$ cat config.mk
export PLATFORM = ihp-sg13g2
export DESIGN_NAME = exp_compare_pipe
export DESIGN_NICKNAME = d
export VERILOG_FILES = /design/src/rtl/exp_pkg.sv /design/src/rtl/exp_max_stage.sv /design/src/rtl/exp_compare_pipe.sv
export SDC_FILE = /design/constraint.sdc
export NUM_CORES = 2
export LEC_CHECK = 0
export BUFFER_PORTS_ARGS = -buffer_cell sg13g2_buf_2
export CAP_MARGIN = 20
export CORE_ASPECT_RATIO = 1.25
export CORE_MARGIN = 20
export CORE_UTILIZATION = 30
export DETAILED_ROUTE_END_ITERATION = 12
export PLACE_DENSITY = 0.56
export SKIP_CTS_REPAIR_TIMING = 1
export SLEW_MARGIN = 30
export SYNTH_ARGS = -nofsm -noshare
export SYNTH_HDL_FRONTEND = slang
export SYNTH_HIERARCHICAL = 1
export SYNTH_SLANG_ARGS = --single-unit
$ cat constraint.sdc
create_clock -name clk -period 4.09 [get_ports clk]
set_clock_uncertainty 0.15 [all_clocks]
set_input_delay 0.6135 -clock clk [delete_from_list [all_inputs] [get_ports clk]]
set_output_delay 0.6135 -clock clk [all_outputs]
set_load 0.01 [all_outputs]
$ cat src/rtl/exp_pkg.sv
// ---------------------------------------------------------------------------
// exp_pkg
// Shared helpers for the exponent-compare pipeline:
//   stage_count(lanes)   - number of pairwise-max levels needed to reduce
//                          'lanes' operands to one (ceil(log2(lanes)))
//   lane_lo(idx, width)  - low bit index of lane 'idx' in a packed vector
//                          of 'width'-bit lanes (use as vec[lane_lo(..) +: width])
// ---------------------------------------------------------------------------
package exp_pkg;

    // Number of binary-tree levels needed to reduce 'lanes' inputs to one.
    function automatic int stage_count(input int lanes);
        int levels;
        levels = 0;
        while ((1 << levels) < lanes) begin
            levels = levels + 1;
        end
        return levels;
    endfunction

    // Low bit position of a lane inside a packed multi-lane vector.
    function automatic int lane_lo(input int idx, input int width);
        return idx * width;
    endfunction

endpackage

$ cat src/rtl/exp_max_stage.sv
// ---------------------------------------------------------------------------
// exp_max_stage
// One registered level of the max tree: reduces N_IN candidate maxima to
// N_IN/2 by pairwise compare, and carries the untouched raw lane exponents
// and a valid bit so the final subtract sees data from the same beat.
//
// Parameters: WIDTH (exponent bits), N_IN (candidates in), LANES (raw lanes)
// Ports:
//   clk, rst_n  - clock, synchronous active-low reset
//   en          - advance enable (low while the pipeline is stalled)
//   in_valid    - valid bit of the incoming level
//   in_max      - N_IN packed candidates
//   in_raw      - LANES packed raw exponents of the beat
//   out_valid   - registered valid bit
//   out_max     - N_IN/2 packed registered maxima
//   out_raw     - registered copy of in_raw
// ---------------------------------------------------------------------------
module exp_max_stage
    import exp_pkg::*;
#(
    parameter int WIDTH = 11,
    parameter int N_IN  = 16,
    parameter int LANES = 16
) (
    input  logic                         clk,
    input  logic                         rst_n,
    input  logic                         en,
    input  logic                         in_valid,
    input  logic [N_IN*WIDTH-1:0]        in_max,
    input  logic [LANES*WIDTH-1:0]       in_raw,
    output logic                         out_valid,
    output logic [(N_IN/2)*WIDTH-1:0]    out_max,
    output logic [LANES*WIDTH-1:0]       out_raw
);

    localparam int N_OUT = N_IN / 2;

    logic [N_OUT*WIDTH-1:0] max_next;
    logic [WIDTH-1:0]       left;
    logic [WIDTH-1:0]       right;

    // Pairwise max; on a tie the left (lower-index) operand wins, which only
    // matters for which lane's value is forwarded, not for the value itself.
    always_comb begin
        max_next = '0;
        left     = '0;
        right    = '0;
        for (int i = 0; i < N_OUT; i++) begin
            left  = in_max[lane_lo(2*i, WIDTH) +: WIDTH];
            right = in_max[lane_lo(2*i+1, WIDTH) +: WIDTH];
            max_next[lane_lo(i, WIDTH) +: WIDTH] = (right > left) ? right : left;
        end
    end

    // Level register: everything moves together only when the pipe advances,
    // so a stall freezes valid, maxima and raw exponents as one beat.
    always_ff @(posedge clk) begin
        if (!rst_n) begin
            out_valid <= 1'b0;
            out_max   <= '0;
            out_raw   <= '0;
        end else if (en) begin
            out_valid <= in_valid;
            out_max   <= max_next;
            out_raw   <= in_raw;
        end
    end

endmodule

$ cat src/rtl/exp_compare_pipe.sv
// ---------------------------------------------------------------------------
// exp_compare_pipe
// Pipelined block-exponent compare: finds the unsigned maximum exponent over
// LANES lanes and each lane's shift distance (max - exp_i). A balanced tree of
// log2(LANES) registered max levels is followed by one registered subtract
// level, giving a latency of log2(LANES)+1 cycles at one beat per cycle.
//
// Parameters: WIDTH (exponent bits), LANES (power of two, 2..64),
//             SHIFT_W (shift output bits, 1..WIDTH)
// Ports:
//   clk, rst_n   - clock, synchronous active-low reset
//   in_valid     - input beat presented
//   in_ready     - beat accepted this cycle (low only while stalled)
//   in_exp       - LANES packed unsigned exponents, lane i at [i*WIDTH +: WIDTH]
//   out_valid    - result presented
//   out_ready    - downstream accepts the result
//   out_exp_max  - maximum exponent of the beat
//   out_shift    - LANES packed shifts, lane i at [i*SHIFT_W +: SHIFT_W]
//
// Build option: EXP_COMPARE_PIPE_SAT_EN - when defined, a shift larger than
// 2^SHIFT_W-1 saturates to all ones; otherwise its low SHIFT_W bits are kept.
// ---------------------------------------------------------------------------
module exp_compare_pipe
    import exp_pkg::*;
#(
    parameter int WIDTH   = 11,
    parameter int LANES   = 16,
    parameter int SHIFT_W = 11
) (
    input  logic                       clk,
    input  logic                       rst_n,
    input  logic                       in_valid,
    output logic                       in_ready,
    input  logic [LANES*WIDTH-1:0]     in_exp,
    output logic                       out_valid,
    input  logic                       out_ready,
    output logic [WIDTH-1:0]           out_exp_max,
    output logic [LANES*SHIFT_W-1:0]   out_shift
);

    localparam int L = stage_count(LANES);
    localparam logic [WIDTH:0] SHIFT_MAX = (WIDTH+1)'((1 << SHIFT_W) - 1);

    logic                     stall;
    logic                     tree_valid;
    logic [WIDTH-1:0]         tree_max;
    logic [LANES*WIDTH-1:0]   tree_raw;
    logic [LANES*SHIFT_W-1:0] shift_next;
    logic [WIDTH-1:0]         diff;

    // A held result blocks the whole pipe; reset forces ready high so the
    // upstream never sees backpressure from state that is being cleared.
    assign stall    = out_valid & ~out_ready;
    assign in_ready = ~stall | ~rst_n;

    // Max tree: level k reduces LANES>>k candidates to half as many, each
    // level picking up the previous level's registers.
    for (genvar k = 0; k < L; k++) begin : g_lvl
        localparam int N_IN = LANES >> k;

        logic                         valid_in;
        logic [N_IN*WIDTH-1:0]        max_in;
        logic [LANES*WIDTH-1:0]       raw_in;
        logic                         valid_q;
        logic [(N_IN/2)*WIDTH-1:0]    max_q;
        logic [LANES*WIDTH-1:0]       raw_q;

        if (k == 0) begin : g_first
            assign valid_in = in_valid;
            assign max_in   = in_exp;
            assign raw_in   = in_exp;
        end else begin : g_next
            assign valid_in = g_lvl[k-1].valid_q;
            assign max_in   = g_lvl[k-1].max_q;
            assign raw_in   = g_lvl[k-1].raw_q;
        end

        exp_max_stage #(
            .WIDTH (WIDTH),
            .N_IN  (N_IN),
            .LANES (LANES)
        ) u_stage (
            .clk       (clk),
            .rst_n     (rst_n),
            .en        (~stall),
            .in_valid  (valid_in),
            .in_max    (max_in),
            .in_raw    (raw_in),
            .out_valid (valid_q),
            .out_max   (max_q),
            .out_raw   (raw_q)
        );
    end

    assign tree_valid = g_lvl[L-1].valid_q;
    assign tree_max   = g_lvl[L-1].max_q;
    assign tree_raw   = g_lvl[L-1].raw_q;

    // Per-lane shift distance. The difference is never negative because the
    // maximum was taken over these very lanes; only the narrowing differs
    // between the saturating and truncating builds.
    always_comb begin
        shift_next = '0;
        diff       = '0;
        for (int i = 0; i < LANES; i++) begin
            diff = tree_max - tree_raw[lane_lo(i, WIDTH) +: WIDTH];
`ifdef EXP_COMPARE_PIPE_SAT_EN
            if ({1'b0, diff} > SHIFT_MAX) begin
                shift_next[lane_lo(i, SHIFT_W) +: SHIFT_W] = {SHIFT_W{1'b1}};
            end else begin
                shift_next[lane_lo(i, SHIFT_W) +: SHIFT_W] = diff[SHIFT_W-1:0];
            end
`else
            shift_next[lane_lo(i, SHIFT_W) +: SHIFT_W] = diff[SHIFT_W-1:0];
`endif
        end
    end

    // Output register: holds the presented result until it is consumed.
    always_ff @(posedge clk) begin
        if (!rst_n) begin
            out_valid   <= 1'b0;
            out_exp_max <= '0;
            out_shift   <= '0;
        end else if (!stall) begin
            out_valid   <= tree_valid;
            out_exp_max <= tree_max;
            out_shift   <= shift_next;
        end
    end

endmodule

# == After elaboration in Yosys (flattened, before gate mapping) ==
# Index checks and enable logic that the tools add are counted.
# totals
regBits,1061
latch_bits,0
ramBits,0
mem_bits_ro,0
in_bits,180
out_inout_bits,189
elab_cells,66
mem_count,0
# classes
add_sub_neg,16
mul,0
div,0
n_lt_le_gt_ge,15
eq_ne,0
shift,0
muxes,15
bitwise,5
reduce_logical,0
# ops
op,count
$sub 11x11->11,16
$gt 11x11->1,15
$mux 11,15
$not 1->1,3
$and 1x1->1,1
$or 1x1->1,1

# == Longest topological paths before layout ==
# logic_depth
depth_word,4
ltp_mapped,13
depth_no_buf,10

# == Modules after synthesis ==
# Netlist, hierarchy kept.
# modules_own_cells
mod,instances,cells_per_inst,area_per_inst_um2,seq_area_each_um2
exp_compare_pipe,1,2019,26745.3,9209.9
exp_max_stage at g_lvl[0].u_stage,1,1385,25680.6,12982.0
exp_max_stage at g_lvl[1].u_stage,1,1078,20431.6,10826.5
exp_max_stage at g_lvl[2].u_stage,1,814,17155.2,9748.8
exp_max_stage at g_lvl[3].u_stage,1,698,15513.1,9209.9

# == Least setup slack after synthesis ==
# Ideal clock, no wire load.
# synth_path
path_type,input port to flip-flop
from,in out_ready
to,reg g_lvl[2].u_stage.out_raw[146]
setup_ns,0.117
t_arrival_ns,1.985
t_required_ns,3.823
path_slack_ns,1.838
path_stages,10
path_buffers,6
path_cell_list,nor2b_1 -> buf_1 -> inv_1 -> buf_1 -> buf_1 -> buf_1 -> buf_1 -> buf_1 -> mux2_1 -> and2_1
# synth_between
elab_chain_cells,2
# synth_lines
item,line_no,rtl
start: declaration,exp_compare_pipe.sv:36,"input logic out_ready,"
$not 1->1,exp_compare_pipe.sv:53,assign stall = out_valid & ~out_ready;
$and 1x1->1,exp_compare_pipe.sv:53,
end signal: assignment,exp_max_stage.sv:65,out_raw <= in_raw;
end: declaration,exp_max_stage.sv:33,output logic [LANES*WIDTH-1:0] out_raw
# Every way passes these cells.
# A chain may end at the register's enable or synchronous reset.

# == Worst setup path in the final report ==
# layout_path
from,in out_ready
to,out in_ready
# layout_between
elab_chain_cells,4
# layout_lines
item,line_no,rtl
$not 1->1,exp_compare_pipe.sv:53,
$and 1x1->1,exp_compare_pipe.sv:53,
$not 1->1,-,
$or 1x1->1,exp_compare_pipe.sv:54,assign in_ready = ~stall | ~rst_n;
end: declaration,exp_compare_pipe.sv:33,"output logic in_ready,"
# Every way passes these cells.

==> flow_summary.yaml <==
synthesis:
  avgSynthCellArea_sq_um: 17.6
  seq_area_frac_synth_pct: 49.3
  synthCells: 5994
  syn_area_sq_um: 106000
  synth-seq-cells: 1061
  synth_warnings: 7
  ys.flop_type: "dfrbpq_1"
  synth_cell_types: 40
routing:
  firstDrtPassIters: 5
  viasPerCell: 5.68
  postRouteAntennaNets: 0
  postRouteWirelength_um: 238000
  wl_per_cell_um: 31.0
  vias: 43600
  dr.first_iter.drc_count: 2323
  drcViolationCount: 0
clock_tree:
  cts_tree: "done"
  cts_num_sinks: 1061
  clock_latency_ns: 0.44
  clockBufferDepth: 4
  cts_made_buffers: 182
  h-tree-depth: 5
  cts-root-buf: "buf_16"
  clkTransAtPathRegs_ns: 0.02
floorplanning:
  num_rows: 174
  core_region_area_sq_um: 349000
  initial_utilization_pct: 30.3
  io_pins: 369
  taps: 0
  dieArea_sq_um: 401000
  die_h_um: 703
  die_x_um: 570
critical_path:
  endpoint_kind: "primary output"
  critPathArrivalTime_ns: 1.95
  worstReg2RegEnd: "out_shift[52]$_SDFFE_PN0N_"
  critical_path.startpoint_type: "input pin"
  reg2regPathDepth: 11
  crit_type: "in2out"
  cp_max_fo: 7
  r2r-start: "g_lvl[3].u_stage/out_max[0]$_SDFFE_PN0P_"
  rrSetupSlack_ns: 1.51
  critPathLaunch: "out_ready"
  crit_required_ns: 3.33
place:
  dp.cells: 7481
  post-place-ws_ns: 1.07
  dp_hpwl_um: 197000
  routabilityCongestion: 0.497
  io_buffers: 368
sta:
  hold_violations: 0
  fanout_violations: 1
  worst_slack_ns: 1.38
  rsz0062_at_grt: "no"
  drv_slew: 0
  setup_violations: 0
  slew_headroom_pct: 79.8
  finalCritPeriodShare_pct: 66.3
  tightest_slew_ns: 0.508
  fmax_mhz: 369
  hold_slack_ns: 0.127
  tns_ns: 0
  fin_crit_ns: 2.71
final_layout:
  layout_common_cells: "1,061 x dfrbpq_1, 1,061 x tiehi, 853 x mux2_1, 844 x and2_1, 488 x buf_1"
  fill_cells: 22100
  nNetsFinal: 7845
  drive_gt1_share_pct: 7.90
  antenna_cells: 0
  fin_cells: 7669
  multiInputGateArea_sq_um: 48700
  utilization_pct: 35.9
  ff_latch_area_sq_um: 52000
  syn2layout_area_growth_pct: 18.5
hold_path:
  hp-start: "out_shift[42]$_SDFFE_PN0N_"
  holdPathEnd: "out_shift[42]$_SDFFE_PN0N_"
  worstHoldPathCells: 2
  min_path_type: "reg2reg"
grt:
  grt_usage_pct: 7.49
  antenna_found_initial: 0
  grt_pass1_vias: 43900
  grt_max_degree: 17
  grt_overflow: 0
  grt_pass1_wl_um: 345000
flow_run:
  maxCapViolations: 0
power:
  leakage_nw: 14700
  peakVddDrop_mv: 3.87
  powerDensity_nw_per_um2: 243
status:
  status: "finished with violations"
  violations: "max-fanout violations"
where the power goes:
group	switching, mW	internal [mW]	total [mW]
combinational	2.62	2.02	4.64
sequential	0.526	15.3	15.8
clock	3.27	6.67	9.95
total	6.41	23.9	30.4
layer usage:
| metal | GRT usage (%) | vias to the layer above | wire length [um] |
|---|---|---|---|
| Metal3 | 13.2 | 950 | 115000 |
| Metal4 | 0.248 | 4 | 7620 |
| Metal5 | 0 | - | 31 |
| Metal2 | 16.8 | 19200 | 115000 |
| Metal1 | - | 23400 | - |
critical path: stages:
cell and delay (ns):
buf_2 0.06, nor2b_1 0.24, inv_1 0.31, nor2_1 0.48, inv_1 0.11, buf_2 0.14
cell type report:
type | count | share of cell area [%]
clock buffers | 188 | 6.80
inverters | 217 | 0.953
multi-input cells | 4276 | 38.9
flip-flops and latches | 1061 | 41.6
tie cells | 1061 | 6.16
repair buffers | 866 | 5.58
kinds of logic (layout without fill, tap and decap cells):
logic type | Yosys count | after routing | synth area share [%]
AND/OR/NAND/NOR | 2182 | 2182 | 18.4
multiplexers | 856 | 856 | 14.7
other | 5 | 1061 | 0.0344
flip-flops | 1061 | 1061 | 49.3
AO/OA/AOI/OAI | 905 | 905 | 8.46
buffers and inverters | 652 | 1271 | 4.57
XOR/XNOR | 333 | 333 | 4.58
worst max path at each step:
stage,end,slack (ns)
2_1_floorplan,g_lvl[2].u_stage/out_raw[146]$_SDFFE_PN0P_,1.84
3_3_place_gp,g_lvl[0].u_stage/out_raw[113]$_SDFFE_PN0P_,1.16
3_5_place_dp,g_lvl[0].u_stage/out_raw[131]$_SDFFE_PN0P_,1.07
4_1_cts,in_ready,1.20
5_1_grt,in_ready,1.01
6_report,in_ready,1.38
flip-flops by register name (all words and copies together) (netlist names):
signal                   count
out_shift                  176
out_valid                    1
g_lvl.u_stage/out_max      165
g_lvl.u_stage/out_valid      4
g_lvl.u_stage/out_raw      704
out_exp_max                 11
synth_stat cells (52+ instances only):
| master | number | share of area (%) |
|---|---|---|
| mux2_1 | 853 | 15 |
| a21oi_1 | 283 | 2.4 |
| nor4_1 | 52 | 0.54 |
| dfrbpq_1 | 1061 | 49 |
| nor3_1 | 116 | 1.0 |
| nor2b_1 | 174 | 1.5 |
| inv_1 | 215 | 1.1 |
| o21ai_1 | 452 | 3.9 |
| and2_1 | 844 | 7.3 |
| nand2_1 | 349 | 2.4 |
| xor2_1 | 107 | 1.5 |
| nor2_1 | 257 | 1.8 |
| nand2b_1 | 192 | 1.7 |
| a221oi_1 | 94 | 1.3 |
| xnor2_1 | 226 | 3.1 |
| buf_1 | 372 | 2.6 |
| nand3_1 | 53 | 0.46 |
per-stage QoR:
step                      cell area [sq um]  total power [mW]
final                                125000              30.4
after global routing                 125000              31.5
after global placement               117000              20.5
after CTS                            125000              30.6
after detailed placement             117000              20.6
after floorplan                      113000              18.9
No activity file was read; power rests on OpenSTA's default activity.
